[src/rtl/arc4_pkg.sv]
// Shared types and widths for the ARC4 control slice.
// ARC4_CTRL_TIMEOUT_EN adds the ERR state used by the per-phase watchdog.
package arc4_pkg;

  localparam int ARC4_KEY_W  = 24;
  localparam int ARC4_ADDR_W = 8;
  localparam int ARC4_DATA_W = 8;

  typedef enum logic [2:0] {
    IDLE,
    INIT_REQ,
    INIT_WAIT,
    KSA_REQ,
    KSA_WAIT,
    PRGA_REQ,
    PRGA_WAIT
`ifdef ARC4_CTRL_TIMEOUT_EN
    , ERR
`endif
  } arc4_ctrl_state_t;

  typedef enum logic [1:0] {
    SEL_INIT,
    SEL_KSA,
    SEL_PRGA
  } arc4_sel_t;

endpackage

[src/rtl/arc4_ctrl_if.sv]
// S-memory request bundle: three sub-block request ports in, one memory port out.
// Handshake-free: the controller picks a source (sel) and enables writes (gate).
interface arc4_ctrl_if;
  import arc4_pkg::*;

  logic [ARC4_ADDR_W-1:0] init_addr, ksa_addr, prga_addr;
  logic [ARC4_DATA_W-1:0] init_wrdata, ksa_wrdata, prga_wrdata;
  logic                   init_wren, ksa_wren, prga_wren;
  arc4_sel_t              sel;
  logic                   gate;
  logic [ARC4_ADDR_W-1:0] s_addr;
  logic [ARC4_DATA_W-1:0] s_wrdata;
  logic                   s_wren;

  modport master (
    output init_addr, ksa_addr, prga_addr,
    output init_wrdata, ksa_wrdata, prga_wrdata,
    output init_wren, ksa_wren, prga_wren,
    output sel, gate,
    input  s_addr, s_wrdata, s_wren
  );

  modport slave (
    input  init_addr, ksa_addr, prga_addr,
    input  init_wrdata, ksa_wrdata, prga_wrdata,
    input  init_wren, ksa_wren, prga_wren,
    input  sel, gate,
    output s_addr, s_wrdata, s_wren
  );

endinterface

[src/rtl/arc4_mem_mux.sv]
// 3:1 S-memory port mux; write enable is gated so an idle or failed
// controller can never write memory.
module arc4_mem_mux
  import arc4_pkg::*;
(
  arc4_ctrl_if.slave bus
);

  logic wren;

  always_comb begin
    bus.s_addr   = bus.init_addr;
    bus.s_wrdata = bus.init_wrdata;
    wren         = bus.init_wren;
    case (bus.sel)
      SEL_KSA: begin
        bus.s_addr   = bus.ksa_addr;
        bus.s_wrdata = bus.ksa_wrdata;
        wren         = bus.ksa_wren;
      end
      SEL_PRGA: begin
        bus.s_addr   = bus.prga_addr;
        bus.s_wrdata = bus.prga_wrdata;
        wren         = bus.prga_wren;
      end
      default: ;
    endcase
    bus.s_wren = wren & bus.gate;
  end

endmodule

[src/rtl/arc4_ctrl.sv]
// ARC4 phase sequencer: runs init, ksa, prga in order and owns the S-memory port.
// Define ARC4_CTRL_TIMEOUT_EN to add the per-phase watchdog and sticky err.
module arc4_ctrl
  import arc4_pkg::*;
#(
  parameter int TIMEOUT_CYCLES = 4096
) (
  input  logic                   clk,
  input  logic                   rst,
  input  logic                   en,
  output logic                   rdy,
  input  logic [ARC4_KEY_W-1:0]  key,
  output logic                   err,
  output logic                   init_en,
  output logic                   ksa_en,
  output logic                   prga_en,
  input  logic                   init_rdy,
  input  logic                   ksa_rdy,
  input  logic                   prga_rdy,
  output logic [ARC4_KEY_W-1:0]  ksa_key,
  output logic [ARC4_KEY_W-1:0]  prga_key,
  input  logic [ARC4_ADDR_W-1:0] init_addr,
  input  logic [ARC4_ADDR_W-1:0] ksa_addr,
  input  logic [ARC4_ADDR_W-1:0] prga_addr,
  input  logic [ARC4_DATA_W-1:0] init_wrdata,
  input  logic [ARC4_DATA_W-1:0] ksa_wrdata,
  input  logic [ARC4_DATA_W-1:0] prga_wrdata,
  input  logic                   init_wren,
  input  logic                   ksa_wren,
  input  logic                   prga_wren,
  output logic [ARC4_ADDR_W-1:0] s_addr,
  output logic [ARC4_DATA_W-1:0] s_wrdata,
  output logic                   s_wren,
  output arc4_ctrl_state_t       dbg_state
);

  if (TIMEOUT_CYCLES < 1 || TIMEOUT_CYCLES > 65535) begin : g_bad_timeout
    $error("arc4_ctrl: TIMEOUT_CYCLES must fit the 16-bit watchdog counter");
  end

  arc4_ctrl_state_t      state_q, state_d;
  arc4_sel_t             sel_q, sel_d;
  logic [ARC4_KEY_W-1:0] key_q;
  logic                  load_key, mem_gate;
  logic                  init_en_d, ksa_en_d, prga_en_d;
  logic                  in_wait, phase_rdy, seen_low_q, done, wait_entry;
  logic                  timeout;

  always_comb begin
    state_d   = state_q;
    sel_d     = sel_q;
    load_key  = 1'b0;
    init_en_d = 1'b0;
    ksa_en_d  = 1'b0;
    prga_en_d = 1'b0;
    in_wait   = 1'b0;
    phase_rdy = 1'b0;
    mem_gate  = 1'b1;
    case (state_q)
      INIT_REQ, INIT_WAIT: phase_rdy = init_rdy;
      KSA_REQ, KSA_WAIT:   phase_rdy = ksa_rdy;
      PRGA_REQ, PRGA_WAIT: phase_rdy = prga_rdy;
      default:             phase_rdy = 1'b0;
    endcase
    in_wait = (state_q == INIT_WAIT) || (state_q == KSA_WAIT) || (state_q == PRGA_WAIT);
    // Completion needs a low-then-high on ready so a stale ready is not taken as done.
    done = in_wait && phase_rdy && seen_low_q;
    case (state_q)
      IDLE: begin
        mem_gate = 1'b0;
        if (en) begin
          load_key = 1'b1;
          sel_d    = SEL_INIT;
          state_d  = INIT_REQ;
        end
      end
      INIT_REQ:  if (init_rdy) begin init_en_d = 1'b1; state_d = INIT_WAIT; end
      INIT_WAIT: if (done) begin sel_d = SEL_KSA; state_d = KSA_REQ; end
      KSA_REQ:   if (ksa_rdy) begin ksa_en_d = 1'b1; state_d = KSA_WAIT; end
      KSA_WAIT:  if (done) begin sel_d = SEL_PRGA; state_d = PRGA_REQ; end
      PRGA_REQ:  if (prga_rdy) begin prga_en_d = 1'b1; state_d = PRGA_WAIT; end
      PRGA_WAIT: if (done) state_d = IDLE;
`ifdef ARC4_CTRL_TIMEOUT_EN
      ERR:       mem_gate = 1'b0;
`endif
      default:   state_d = IDLE;
    endcase
`ifdef ARC4_CTRL_TIMEOUT_EN
    if (timeout) state_d = ERR;
`endif
  end

  assign wait_entry = init_en_d | ksa_en_d | prga_en_d;

  always_ff @(posedge clk or posedge rst) begin
    if (rst) begin
      state_q    <= IDLE;
      sel_q      <= SEL_INIT;
      key_q      <= '0;
      init_en    <= 1'b0;
      ksa_en     <= 1'b0;
      prga_en    <= 1'b0;
      seen_low_q <= 1'b0;
    end else begin
      state_q <= state_d;
      sel_q   <= sel_d;
      init_en <= init_en_d;
      ksa_en  <= ksa_en_d;
      prga_en <= prga_en_d;
      if (load_key) key_q <= key;
      if (wait_entry) seen_low_q <= 1'b0;
      else if (in_wait && !phase_rdy) seen_low_q <= 1'b1;
    end
  end

`ifdef ARC4_CTRL_TIMEOUT_EN
  localparam logic [15:0] WDOG_LIMIT = 16'(TIMEOUT_CYCLES - 1);
  logic [15:0] cnt_q;
  logic        err_q;

  assign timeout = in_wait && !done && (cnt_q == WDOG_LIMIT);

  always_ff @(posedge clk or posedge rst) begin
    if (rst) begin
      cnt_q <= '0;
      err_q <= 1'b0;
    end else begin
      if (wait_entry) cnt_q <= '0;
      else if (in_wait) cnt_q <= cnt_q + 16'd1;
      if (timeout) err_q <= 1'b1;
    end
  end

  assign err = err_q;
`else
  assign timeout = 1'b0;
  assign err     = 1'b0;
`endif

  arc4_ctrl_if bus ();

  assign bus.init_addr   = init_addr;
  assign bus.ksa_addr    = ksa_addr;
  assign bus.prga_addr   = prga_addr;
  assign bus.init_wrdata = init_wrdata;
  assign bus.ksa_wrdata  = ksa_wrdata;
  assign bus.prga_wrdata = prga_wrdata;
  assign bus.init_wren   = init_wren;
  assign bus.ksa_wren    = ksa_wren;
  assign bus.prga_wren   = prga_wren;
  assign bus.sel         = sel_q;
  assign bus.gate        = mem_gate;

  arc4_mem_mux u_mem_mux (.bus(bus));

  assign s_addr    = bus.s_addr;
  assign s_wrdata  = bus.s_wrdata;
  assign s_wren    = bus.s_wren;
  assign rdy       = (state_q == IDLE);
  assign ksa_key   = key_q;
  assign prga_key  = key_q;
  assign dbg_state = state_q;

endmodule

[config.mk]
export PLATFORM = asap7
export DESIGN_NAME = arc4_ctrl
export DESIGN_NICKNAME = d
export VERILOG_FILES = /design/src/rtl/arc4_pkg.sv /design/src/rtl/arc4_ctrl_if.sv /design/src/rtl/arc4_mem_mux.sv /design/src/rtl/arc4_ctrl.sv
export SDC_FILE = /design/constraint.sdc
export NUM_CORES = 1
export LEC_CHECK = 0
export ABC_AREA = 1
export CELL_PAD_IN_SITES_DETAIL_PLACEMENT = 1
export CELL_PAD_IN_SITES_GLOBAL_PLACEMENT = 1
export CORE_UTILIZATION = 49
export CORNER = TC
export DETAILED_ROUTE_END_ITERATION = 8
export DONT_BUFFER_PORTS = 1
export PLACE_DENSITY = 0.95
export SYNTH_ARGS = -nofsm -noshare
export SYNTH_HDL_FRONTEND = slang
export SYNTH_SLANG_ARGS = --single-unit
[constraint.sdc]
# times in ps, capacitances in fF
create_clock -name clk -period 678 [get_ports clk]
set_clock_uncertainty 10 [all_clocks]
set_input_delay 67.8 -clock clk [delete_from_list [all_inputs] [get_ports clk]]
set_output_delay 67.8 -clock clk [all_outputs]
set_load 2 [all_outputs]
# Word level (Yosys, flattened, before mapping)
# Cells that the tools add are included.
[word_totals] ff_bits=33 word_cells=66
[op_classes] eq_ne=15 muxes=27 bitwise=3 n_reduce_logical=14
[ops] cell="case mux 8 bit (2 select lines)" n=2
[ops] cell="2-to-1 mux 3 bit" n=7
[ops] cell="case mux 3 bit (7 select lines)" n=1
[ops] cell="!= test 2 bit, second input constant" n=7
[ops] cell="2-to-1 mux 1 bit" n=11
[ops] cell="equality test 3 bit, second input constant" n=3
[ops] cell="AND reduction 7 bit" n=1
[ops] cell="equality test 3 x 2 -> 1 bit, second input constant" n=2
[ops] cell="2-to-1 mux 2 bit" n=3
[ops] cell="case mux 2 bit (3 select lines)" n=1
[ops] cell="OR reduction 2 bit" n=3
[ops] cell="AND reduction 4 bit" n=1
[ops] cell="equality test 3 x 1 -> 1 bit, second input constant" n=1
[ops] cell="logical AND 1 bit" n=3
[ops] cell="logical NOT 3 bit" n=1
[ops] cell="case mux 1 bit (3 select lines)" n=1
[ops] cell="nonzero test 3 bit" n=1
[ops] cell="equality test 2 x 1 -> 1 bit, second input constant" n=1
[ops] cell="equality test 2 bit, second input constant" n=1
[ops] cell="logical OR 1 bit" n=2
[ops] cell="bitwise OR 1 bit" n=2
[ops] cell="case mux 1 bit (2 select lines)" n=1
[ops] cell="nonzero test 2 bit" n=1
[ops] cell="bitwise AND 1 bit" n=1
[ops] cell="logical NOT 1 bit" n=1

# Logic depth before layout (Yosys ltp)
# Gate-level depths: netlist of run 1.
[depth] ltp_word=7 ltp_mapped=10

# Cells and area by module
# From an unflattened synthesis of run 1, not the netlist that was laid out.
[hier_totals] hier_cells=278 hier_area_um2=34.905
[modules_own_cells] module="arc4_ctrl" n_inst=1 cells_each=213 area_each_um2=27.964
[modules_own_cells] module="arc4_mem_mux" n_inst=1 cells_each=65 area_each_um2=6.940

# Worst setup path after synthesis of run 1
# OpenSTA, ideal clock, no wires.
[synth_path] path_type="register to output" start="reg sel_q[1], in the netlist bus.sel[1]" end="out s_addr[1]" t_arrival_ps=219.2 path_slack_ps=381.0 stages_incl_launch_ff=6 n_path_buf=2 cell_sequence="DFFASRHQNx1 > BUFx2 > NOR2x1 > NOR2x1 > BUFx2 > AO221x1"
[synth_via] elab_chain_len=2 word_cells_on_any_way=3 cone_classes="2 x eq/ne; 1 x mux"
[synth_lines] item="from (decl)" line="arc4_ctrl.sv:42" text="arc4_sel_t sel_q, sel_d;"
[synth_lines] item="from (signal assigned)" line="arc4_ctrl.sv:106" text="sel_q <= sel_d;"
[synth_lines] item="equality test 2 bit / equality test 2 x 1 -> 1 bit (equally long branches)" line="arc4_mem_mux.sv:15" text="case (bus.sel)"
[synth_lines] item="case mux 8 bit (2 select lines) (*)" line="arc4_mem_mux.sv:15"
[synth_lines] item="to (decl)" line="arc4_ctrl.sv:31" text="output logic [ARC4_ADDR_W-1:0] s_addr,"
# Mark *: on every way between the ends. The rest lies on a longest branch, timed or not.

# Final worst setup path of run 1
[layout_path] start="reg sel_q[1], in the netlist bus.sel[1]" end="out s_addr[2]"
# Same word-level chain as after synthesis.

==> results of run 1 <==
[cell families (layout without fill, tap and decap cells)]
group	count (synthesis)	after routing
flip-flops	33	33
other	2	34
AND/OR/NAND/NOR	72	72
buffers and inverters	77	47
AO/OA/AOI/OAI	58	58
[per-stage QoR]
step | hold WS [ps] | util
after CTS | 4.915 | 0.5118
after detailed placement | 65.21 | 0.5017
after global routing | 3.033 | 0.5118
final | 5.547 | 0.5118
after floorplan | 61.91 | -
after global placement | 64.22 | 0.5017
[sequential cells by signal, indices dropped and copies added, names as in the netlist]
register and cells:
dbg_state 3, prga_en 1, bus.sel 2, ksa_en 1, seen_low_q 1, init_en 1
ksa_key 24
[power breakdown]
part	internal, mW	switching (mW)	total [mW]
logic	0.0540	0.115	0.169
registers	0.0878	0.0139	0.102
clock network	0.00979	0.0220	0.0318
[cell type report]
class | count | area [um2]
Fill cell | 440 | 30.14
Multi-Input combinational cell | 130 | 13.34
Inverter | 38 | 1.852
Timing Repair Buffer | 1 | 0.08748
Tap cell | 58 | 1.691
Sequential cell | 33 | 12.51
Clock buffer | 5 | 0.3645
Tie cell | 34 | 1.487
Clock inverter | 3 | 0.2624
[critical path, stage by stage, from the launching register on]
cell and delay [ps]:
DFFASRHQNx1 120, NOR2x1 86, NOR2x1 74, AO221x1 48
[per-layer routing]
| layer | GRT usage | vias up |
|---|---|---|
| M1 | - | 753 |
| M2 | 0.1684 | 1103 |
| M3 | 0.1473 | 204 |
| M4 | 0.03763 | 129 |
| M5 | 0.06471 | 0 |
| M6 | 0 | 0 |
| M7 | 0 | - |
[cells in the final DEF (no fill, tap or decap), types with 2 or more instances in the layout]
cell type and n:
AND3x1 44, INVx1 34, DFFASRHQNx1 33, TIEHIx1 33, AO21x1 26, AO221x1 16, NAND2x1 8, OAI21x1 7
NOR2x1 6, AOI21x1 5, AND2x2 5, BUFx2 5, NAND2x2 4, INVx6 2, NAND3x1 2, INVx3 2
[worst paths after layout]
check | end | slack [ps] | cells past startpoint
max reg2reg | ksa_key[23] | 270 | 3
min reg2reg | seen_low_q | 63 | 2
min | ksa_en | 6 | 1
min in group asynchronous | ksa_key[15] | 15 | 2
max in group asynchronous | seen_low_q | 611 | 2
max | s_addr[2] | 215 | 3
==> impl_metrics.py, run 1 <==
metrics = {
    "logic_synthesis": {
        "synthAdderAreaFrac": 0,
        "synth_ff_type": "DFFASRHQNx1",
        "synth_area_leaders": "DFFASRHQNx1 (41%), AND3x1 (13%), BUFx2 (8.5%)",
        "netlist_area_um2": 30.74,
        "ys_warn_count": 1,
        "ys_seq_area_frac": 0.4070,
        "synth_comb_area_leader": "simple AND/OR/NAND/NOR gates",
        "synthXorXnorAreaFrac": 0,
        "synth_area_leader_cell": "DFFASRHQNx1",
        "async_flop_share": 1.000,
        "synth_cell_type_count": 27,
        "netlist_instances": 242,
        "synth.top_cell.area_share": 0.4070,
        "ys_ff_latch": 33,
        "synth-compound-area-share": 0.2125,
        "syn_area_per_cell_um2": 0.1270,
        "synth_commonest_cells": "AND3x1 (44), BUFx2 (36), INVx1 (34), DFFASRHQNx1 (33), AO21x1 (26)",
        "synthSimpleGateAreaFrac": 0.2215,
        "yosysMostFrequentCell": "AND3x1",
    },
    "flow_run": {
        "drv_cap": 0,
    },
    "finish": {
        "drive_above_1_share": 0.1066,
        "areaGrowthSynthToFinish_pct": 2.798,
        "antenna_cells": 0,
        "final_cell_area_um2": 31.59,
        "fin_nets": 324,
        "fin_cells": 302,
    },
    "floorplanning": {
        "rows": 29,
        "dieArea_um2": 98.39,
        "coreArea_um2": 61.73,
        "chipWidth_um": 9.919,
        "ioPinCount": 154,
        "die_y_um": 9.919,
        "start_util": 0.4979,
    },
    "timing": {
        "finalMaxSlewViolations": 0,
        "setup_ws_ps": 214.8,
        "finalSetupViolCount": 0,
        "finalHoldViolCount": 0,
        "grt_setup_unrepaired": "false",
        "fmax_mhz": 2159,
        "setup_tns_ps": 0,
        "max_slew.worst_pin.slew_ps": 224.2,
        "period_minus_slack_ps": 463.2,
        "period_share": 0.6831,
        "slew_headroom": 0.2994,
    },
    "placed_design": {
        "dpl.cell_count": 294,
        "post-place-ws_ps": 269.1,
        "hpwl_um": 540.3,
        "dpl_cell_area_um2": 30.97,
        "numPortBuffers": 0,
        "gp_congestion": 0.5357,
    },
    "pwr": {
        "ir_drop_mv": 1.991,
        "total_power_uw": 302.8,
        "p_per_area_mw_per_mm2": 9583,
        "p_leak_nw": 18.38,
    },
    "cts": {
        "cts_tree": "done",
        "clk_latency_ps": 53,
        "cts_buffers": 5,
        "hold_buffers": 0,
        "htreeDepth": 2,
        "root_buffer": "BUFx2",
        "cts_setup_buffers": 0,
        "clk_path_buf_depth": 2,
        "clkTransAtPathRegs_ps": 35,
        "cts_resized": 0,
        "cts_sinks": 33,
    },
    "routing": {
        "routed_via_density": 7.248,
        "vias": 2189,
        "drc": 0,
        "drt-total-wl_um": 686,
        "top_layer": "M5",
        "drt-m2-wl_um": 226,
        "ant_nets": 0,
        "wl_per_cell_um": 2.272,
        "dr_wl_m3_um": 279,
        "initialDrtViolationCount": 68,
        "firstDrtPassIters": 3,
        "wl_m4_um": 75,
    },
    "critical_path": {
        "endpoint_kind": "primary output",
        "crit_type": "flip-flop to primary output",
        "cp-start-kind": "flip-flop",
        "cp-startpoint": "bus.sel[1]",
        "rr_startpoint": "dbg_state[1]",
        "cp_max_fo": 19,
        "critPathRequiredTime_ps": 600,
        "cp.arrival_ps": 385,
    },
    "status": {
        "status": "finished, final reports clean",
    },
    "global_route": {
        "grt_pass1_wl_mm": 1.047,
        "track_usage": 0.08378,
        "grt_pass1_vias": 2189,
        "grt-ovfl-total": 0,
        "grt_max_degree": 34,
    },
    "min_path": {
        "hold_path.class": "input port to flip-flop",
        "hp-start": "ksa_rdy",
    },
}
Power figures use the tool's default switching activity.
==> run 2: changes to the inputs <==
Settings changed: ABC_AREA 1 to 0, CORE_UTILIZATION 49 to 41, PLACE_DENSITY 0.95 to 0.86.
Clock period 678 ps to 387 ps, I/O delays scaled along.
==> run 2 against run 1 <==
  * Cell count rose by 48%
  * Worst setup slack got worse by 170 ps
  * Non-clock buffer count rose by 61
  * Critical path depth rose by 2
  * Critical endpoint is now s_wren
  * Largest cell class unchanged
  * Synthesized cell count rose by 35%
  * Highest routed layer unchanged
  * Die area rose by 32%
==> impl_metrics.py, run 2 <==
metrics = {
    "status": {
        "status": "finished, final reports clean",
    },
    "placed_design": {
        "post-place-ws_ps": 104.1,
        "gp_congestion": 0.5346,
        "hpwl_um": 630.2,
        "numPortBuffers": 0,
        "dpl.cell_count": 385,
        "dpl_cell_area_um2": 36.42,
    },
    "pwr": {
        "ir_drop_mv": 3.817,
        "p_leak_nw": 27.19,
        "p_per_area_mw_per_mm2": 18800,
    },
    "critical_path": {
        "critPathSlowestCell": "DFFASRHQNx1",
        "critPathMostFrequentCell": "OA211x2",
        "cp-startpoint": "bus.sel[1]",
        "worstSetupEndpoint": "s_wren",
        "critPathRequiredTime_ps": 338,
        "cp_max_fo": 52,
        "cp.depth": 5,
        "crit_family": "compound AO/OA/AOI/OAI gates",
        "cp-start-kind": "flip-flop",
        "rr_endpoint": "ksa_key[20]",
        "cp.arrival_ps": 290,
        "r2r_setup_slack_ps": 81,
        "crit_type": "flip-flop to primary output",
        "endpoint_kind": "primary output",
        "cp_num_buf_inv": 2,
        "rr_startpoint": "dbg_state[0]",
        "crit_chain": "BUFx3 > NAND2x1 > OA211x2 > INVx1 > OA211x2",
        "rr_worst_depth": 5,
        "cpPeakStageDelay_ps": 66,
    },
    "timing": {
        "finalMaxSlewViolations": 0,
        "finalSetupViolCount": 0,
        "setup_tns_ps": 0,
        "max_slew.worst_pin.slew_ps": 135.2,
        "slew_headroom": 0.5774,
        "grt_setup_unrepaired": "false",
        "period_minus_slack_ps": 338.9,
        "period_share": 0.8758,
        "fmax_mhz": 2951,
        "finalHoldViolCount": 0,
        "setup_ws_ps": 48.08,
    },
    "global_route": {
        "grt_pass1_vias": 2935,
        "grt_max_degree": 53,
        "grt-ovfl-total": 0,
        "grt_pass1_wl_mm": 1.328,
        "track_usage": 0.08077,
    },
    "finish": {
        "seq_area_um2": 12.51,
        "fin_cells": 447,
        "drive_above_1_share": 0.4116,
        "fill_cells": 628,
        "final_util": 0.4786,
        "multi_input_area_um2": 16.52,
        "final_common_cell": "INVx1",
        "mostFrequentLayoutCells": "INVx1 (69), BUFx2 (60), AO21x1 (48)",
        "final_cell_area_um2": 41.04,
        "antenna_cells": 0,
        "areaGrowthSynthToFinish_pct": 13.60,
        "largest_register_ffs": 24,
        "fin_nets": 459,
    },
    "cts": {
        "clkTransAtPathRegs_ps": 35,
        "cts_tree": "done",
        "htreeDepth": 2,
        "clk_latency_ps": 50,
        "cts_buffers": 5,
        "clk_path_buf_depth": 2,
        "root_buffer": "BUFx2",
        "cts_sinks": 33,
        "cts_resized": 0,
    },
    "logic_synthesis": {
        "ys_ff_latch": 33,
        "netlist_instances": 326,
        "synth.top_cell.area_share": 0.3462,
        "synth_commonest_cells": "INVx1 (69), AO21x1 (48), OA21x2 (42), BUFx2 (40), DFFASRHQNx1 (33)",
        "ys_warn_count": 1,
        "synth_ff_type": "DFFASRHQNx1",
        "async_flop_share": 1.000,
        "synth_area_leader_cell": "DFFASRHQNx1",
        "ys_seq_area_frac": 0.3462,
        "syn_area_per_cell_um2": 0.1108,
        "yosysMostFrequentCell": "INVx1",
        "synth_area_leaders": "DFFASRHQNx1 (35%), OA21x2 (12%), AO21x1 (12%)",
        "netlist_area_um2": 36.13,
        "synth_cell_type_count": 27,
    },
    "routing": {
        "drc": 0,
        "drt-total-wl_um": 869,
        "wl_per_cell_um": 1.944,
        "vias": 2899,
        "ant_nets": 0,
        "firstDrtPassIters": 3,
        "routed_via_density": 6.485,
        "initialDrtViolationCount": 57,
    },
    "floorplanning": {
        "start_util": 0.4213,
        "die_y_um": 11.39,
        "chipWidth_um": 11.39,
        "coreArea_um2": 85.76,
        "rows": 34,
        "dieArea_um2": 129.7,
        "ioPinCount": 154,
    },
    "min_path": {
        "hold_path.class": "input port to async pin",
    },
    "flow_run": {
        "drv_cap": 0,
    },
}
## run 2: metal layers
layer  wire length, um  track usage  up-vias
M5                  93      0.04437        0
M4                  88      0.03130      131
M2                 243       0.1459     1486
M3                 444       0.1730      202
M6                   0            0        0
M1                   -            -     1080
M7                   0            0        -
## run 2: area by class of cell
type                            instances  area share
Multi-Input combinational cell        170      0.4025
Sequential cell                        33      0.3048
Timing Repair Buffer                   62      0.1130
Inverter                               72     0.07851
Tap cell                               68     0.04831
Tie cell                               34     0.03623
Clock buffer                            7     0.01492
Clock inverter                          1    0.001776
## run 2: kinds of logic (layout without fill, tap and decap cells)
family / Yosys count / after routing / synth area share
AO/OA/AOI/OAI: 113 / 113 / 0.3132
other: 2 / 34 / 0.002421
AND/OR/NAND/NOR: 57 / 57 / 0.1441
flip-flops: 33 / 33 / 0.3462
buffers and inverters: 121 / 142 / 0.1941
## run 2: how the worst min path moves through the flow
stage / cells past startpoint / end
after detailed placement: 1 / ksa_en
final: 3 / ksa_key[23]
after CTS: 3 / bus.sel[0]
after global routing: 3 / bus.sel[0]
after floorplan: 1 / ksa_key[0]
after global placement: 1 / prga_en
## run 2: worst min-delay path, cell delays in order
cell and delay [ps]:
BUFx2 15, INVx1 7, BUFx3 47
## run 2: stage by stage
stage          power, mW  hold slack [ps]
4_1_cts           0.7725            7.324
5_1_grt           0.8047            5.426
3_5_place_dp      0.6645            39.22
6_report          0.7717            5.072
3_3_place_gp      0.6549            39.10
2_1_floorplan     0.6786            39.37
## run 2: timing repair
item                      in CTS  in global routing
hold buffers                  54                  0
setup buffers                  0                  0
hold endpoints to repair      61                  0
## run 2: where the power goes
group          switching, mW  internal (mW)  total (mW)
Clock                 0.0345         0.0253      0.0598
Combinational          0.277          0.248       0.526
Sequential            0.0179          0.168       0.186
Total                  0.330          0.442       0.772
==> run 3: changes to the inputs <==
Settings changed: MAX_ROUTING_LAYER from default to M5.
==> run 3 against run 2 <==
  * Core utilization rose by 0.19 points
  * Clock power rose by 19%
  * Critical endpoint unchanged
  * Sequential cell count did not move
  * Routed wire length rose by 1.4%
  * Combinational power barely moved
  * Maximum frequency fell by 0.28%
  * Largest power group unchanged
  * Cell area rose by 0.39%
  * Highest routed layer unchanged
  * First-iteration DRC count rose by 72%
  * Die area did not move
  * Cell count did not move
  * Count of clock-buffer cells in the layout rose by 1
  * Sequential power barely moved
==> impl_metrics.py, run 3 (synthesis results as in run 2) <==
metrics = {
    "critical_path": {
        "critPathRequiredTime_ps": 338,
        "cp-start-kind": "flip-flop",
        "endpoint_kind": "primary output",
        "cp_max_fo": 52,
        "critPathSlowestCell": "DFFASRHQNx1",
        "critPathMostFrequentCell": "OA211x2",
        "crit_type": "flip-flop to primary output",
        "crit_chain": "BUFx3 > NAND2x1 > OA211x2 > INVx1 > OA211x2",
        "cp.arrival_ps": 291,
        "cpPeakStageDelay_ps": 66,
    },
    "finish": {
        "seq_area_um2": 12.51,
        "drive_above_1_share": 0.4116,
        "areaGrowthSynthToFinish_pct": 14.04,
        "fill_cells": 650,
        "fin_nets": 459,
        "antenna_cells": 0,
        "largest_register_ffs": 24,
        "mostFrequentLayoutCells": "INVx1 (69), BUFx2 (60), AO21x1 (48)",
        "final_common_cell": "INVx1",
        "multi_input_area_um2": 16.52,
    },
    "routing": {
        "drt-total-wl_um": 881,
        "vias": 2838,
        "initialDrtViolationCount": 98,
        "routed_via_density": 6.349,
        "drc": 0,
        "firstDrtPassIters": 4,
        "wl_per_cell_um": 1.971,
        "ant_nets": 0,
    },
    "global_route": {
        "track_usage": 0.1082,
        "grt-ovfl-total": 0,
        "grt_pass1_wl_mm": 1.373,
        "grt_max_degree": 53,
        "grt_pass1_vias": 3038,
    },
    "pwr": {
        "ir_drop_mv": 3.716,
        "p_per_area_mw_per_mm2": 19050,
        "clock_power_share": 0.091,
        "seqPwrFrac": 0.237,
        "switching_share": 0.4218,
        "total_power_uw": 784.9,
        "p_leak_nw": 27.48,
        "power.internal_uw": 453.8,
        "p_comb_frac": 0.672,
        "p_switching_uw": 331.1,
    },
    "floorplanning": {
        "chipWidth_um": 11.39,
        "die_y_um": 11.39,
        "ioPinCount": 154,
        "rows": 34,
        "coreArea_um2": 85.76,
        "start_util": 0.4213,
        "dieArea_um2": 129.7,
    },
    "timing": {
        "max_slew.worst_pin.slew_ps": 131.3,
        "fmax_mhz": 2942,
        "grt_setup_unrepaired": "false",
        "period_minus_slack_ps": 339.9,
        "setup_tns_ps": 0,
        "finalMaxSlewViolations": 0,
        "finalSetupViolCount": 0,
        "period_share": 0.8783,
        "slew_headroom": 0.5896,
        "finalHoldViolCount": 0,
    },
    "status": {
        "status": "finished, final reports clean",
    },
    "flow_run": {
        "drv_cap": 0,
    },
    "cts": {
        "clk_path_buf_depth": 2,
        "clkTransAtPathRegs_ps": 33,
        "cts_tree": "done",
        "clk_latency_ps": 50,
        "htreeDepth": 2,
        "cts_sinks": 33,
        "cts_buffers": 5,
        "root_buffer": "BUFx2",
    },
    "min_path": {
        "hold_path.class": "input port to async pin",
    },
    "placed_design": {
        "hpwl_um": 632.3,
        "gp_congestion": 0.5608,
        "numPortBuffers": 0,
    },
}
==> run 3: changes by cell type in the layout (fill, tap and decap cells not counted), sizes merged <==
| cell | delta |
|---|---|
| INV | -1 |
| BUF | +1 |
==> run 3: worst max-delay path, delay by kind of cell, from the launching register on <==
kind,cells,cell delay [ps]
compound gates,2,69
buf+inv,2,69
flops,1,66
simple gates,1,31
==> run 3: per-stage QoR <==
step                      area (um2)    util  cells  worst slack [ps]  hold WS [ps]
after floorplan                37.53       -    358             143.9         39.37
after global placement         36.42  0.4247    385             108.6         39.09
after detailed placement       36.42  0.4247    385             101.7         39.36
after CTS                      41.20  0.4804    447             44.79         8.051
after global routing           41.20  0.4804    447             36.30         6.618
final                          41.20  0.4804    447             47.11         6.790
==> run 3: area by class of cell <==
cell class	instances	share of cell area
Multi-Input combinational cell	170	0.4009
Sequential cell	33	0.3036
Timing Repair Buffer	62	0.1125
Inverter	72	0.07820
Tap cell	68	0.04812
Tie cell	34	0.03609
Clock buffer	8	0.02052
==> run 3: final timing paths <==
kind	from	end	slack [ps]	cells past startpoint
max	bus.sel[1]	s_wren	47	5
min	rst	ksa_key[23]	7	3
max reg2reg	dbg_state[0]	ksa_key[11]	80	5
min reg2reg	bus.sel[1]	bus.sel[1]	73	2
max in group asynchronous	rst	bus.sel[0]	329	3
min in group clk	en	bus.sel[0]	9	3
==> run 3: repair_timing <==
item	4_1_cts	5_1_grt
resized for setup	0	0
hold buffers	54	0
hold endpoints to repair	61	0
setup buffers	0	0
==> run 3: power groups by stage <==
| stage | clock (mW) | combinational (mW) | sequential (mW) |
|---|---|---|---|
| final | 0.0714 | 0.527 | 0.186 |
| after global routing | 0.0742 | 0.555 | 0.189 |
| after CTS | 0.0715 | 0.526 | 0.186 |
| after detailed placement | 0 | 0.475 | 0.190 |
| after global placement | 0 | 0.466 | 0.189 |
| after floorplan | 0 | 0.492 | 0.186 |
==> run 3: routing by layer <==
layer  vias to the layer above  track usage  routed length, um
M1                        1080            -                  -
M2                        1428       0.1393                253
M3                         202       0.1837                443
M4                         128      0.03258                 85
M5                           0      0.04934                 99
M6                           0            -                  0
M7                           -            -                  0
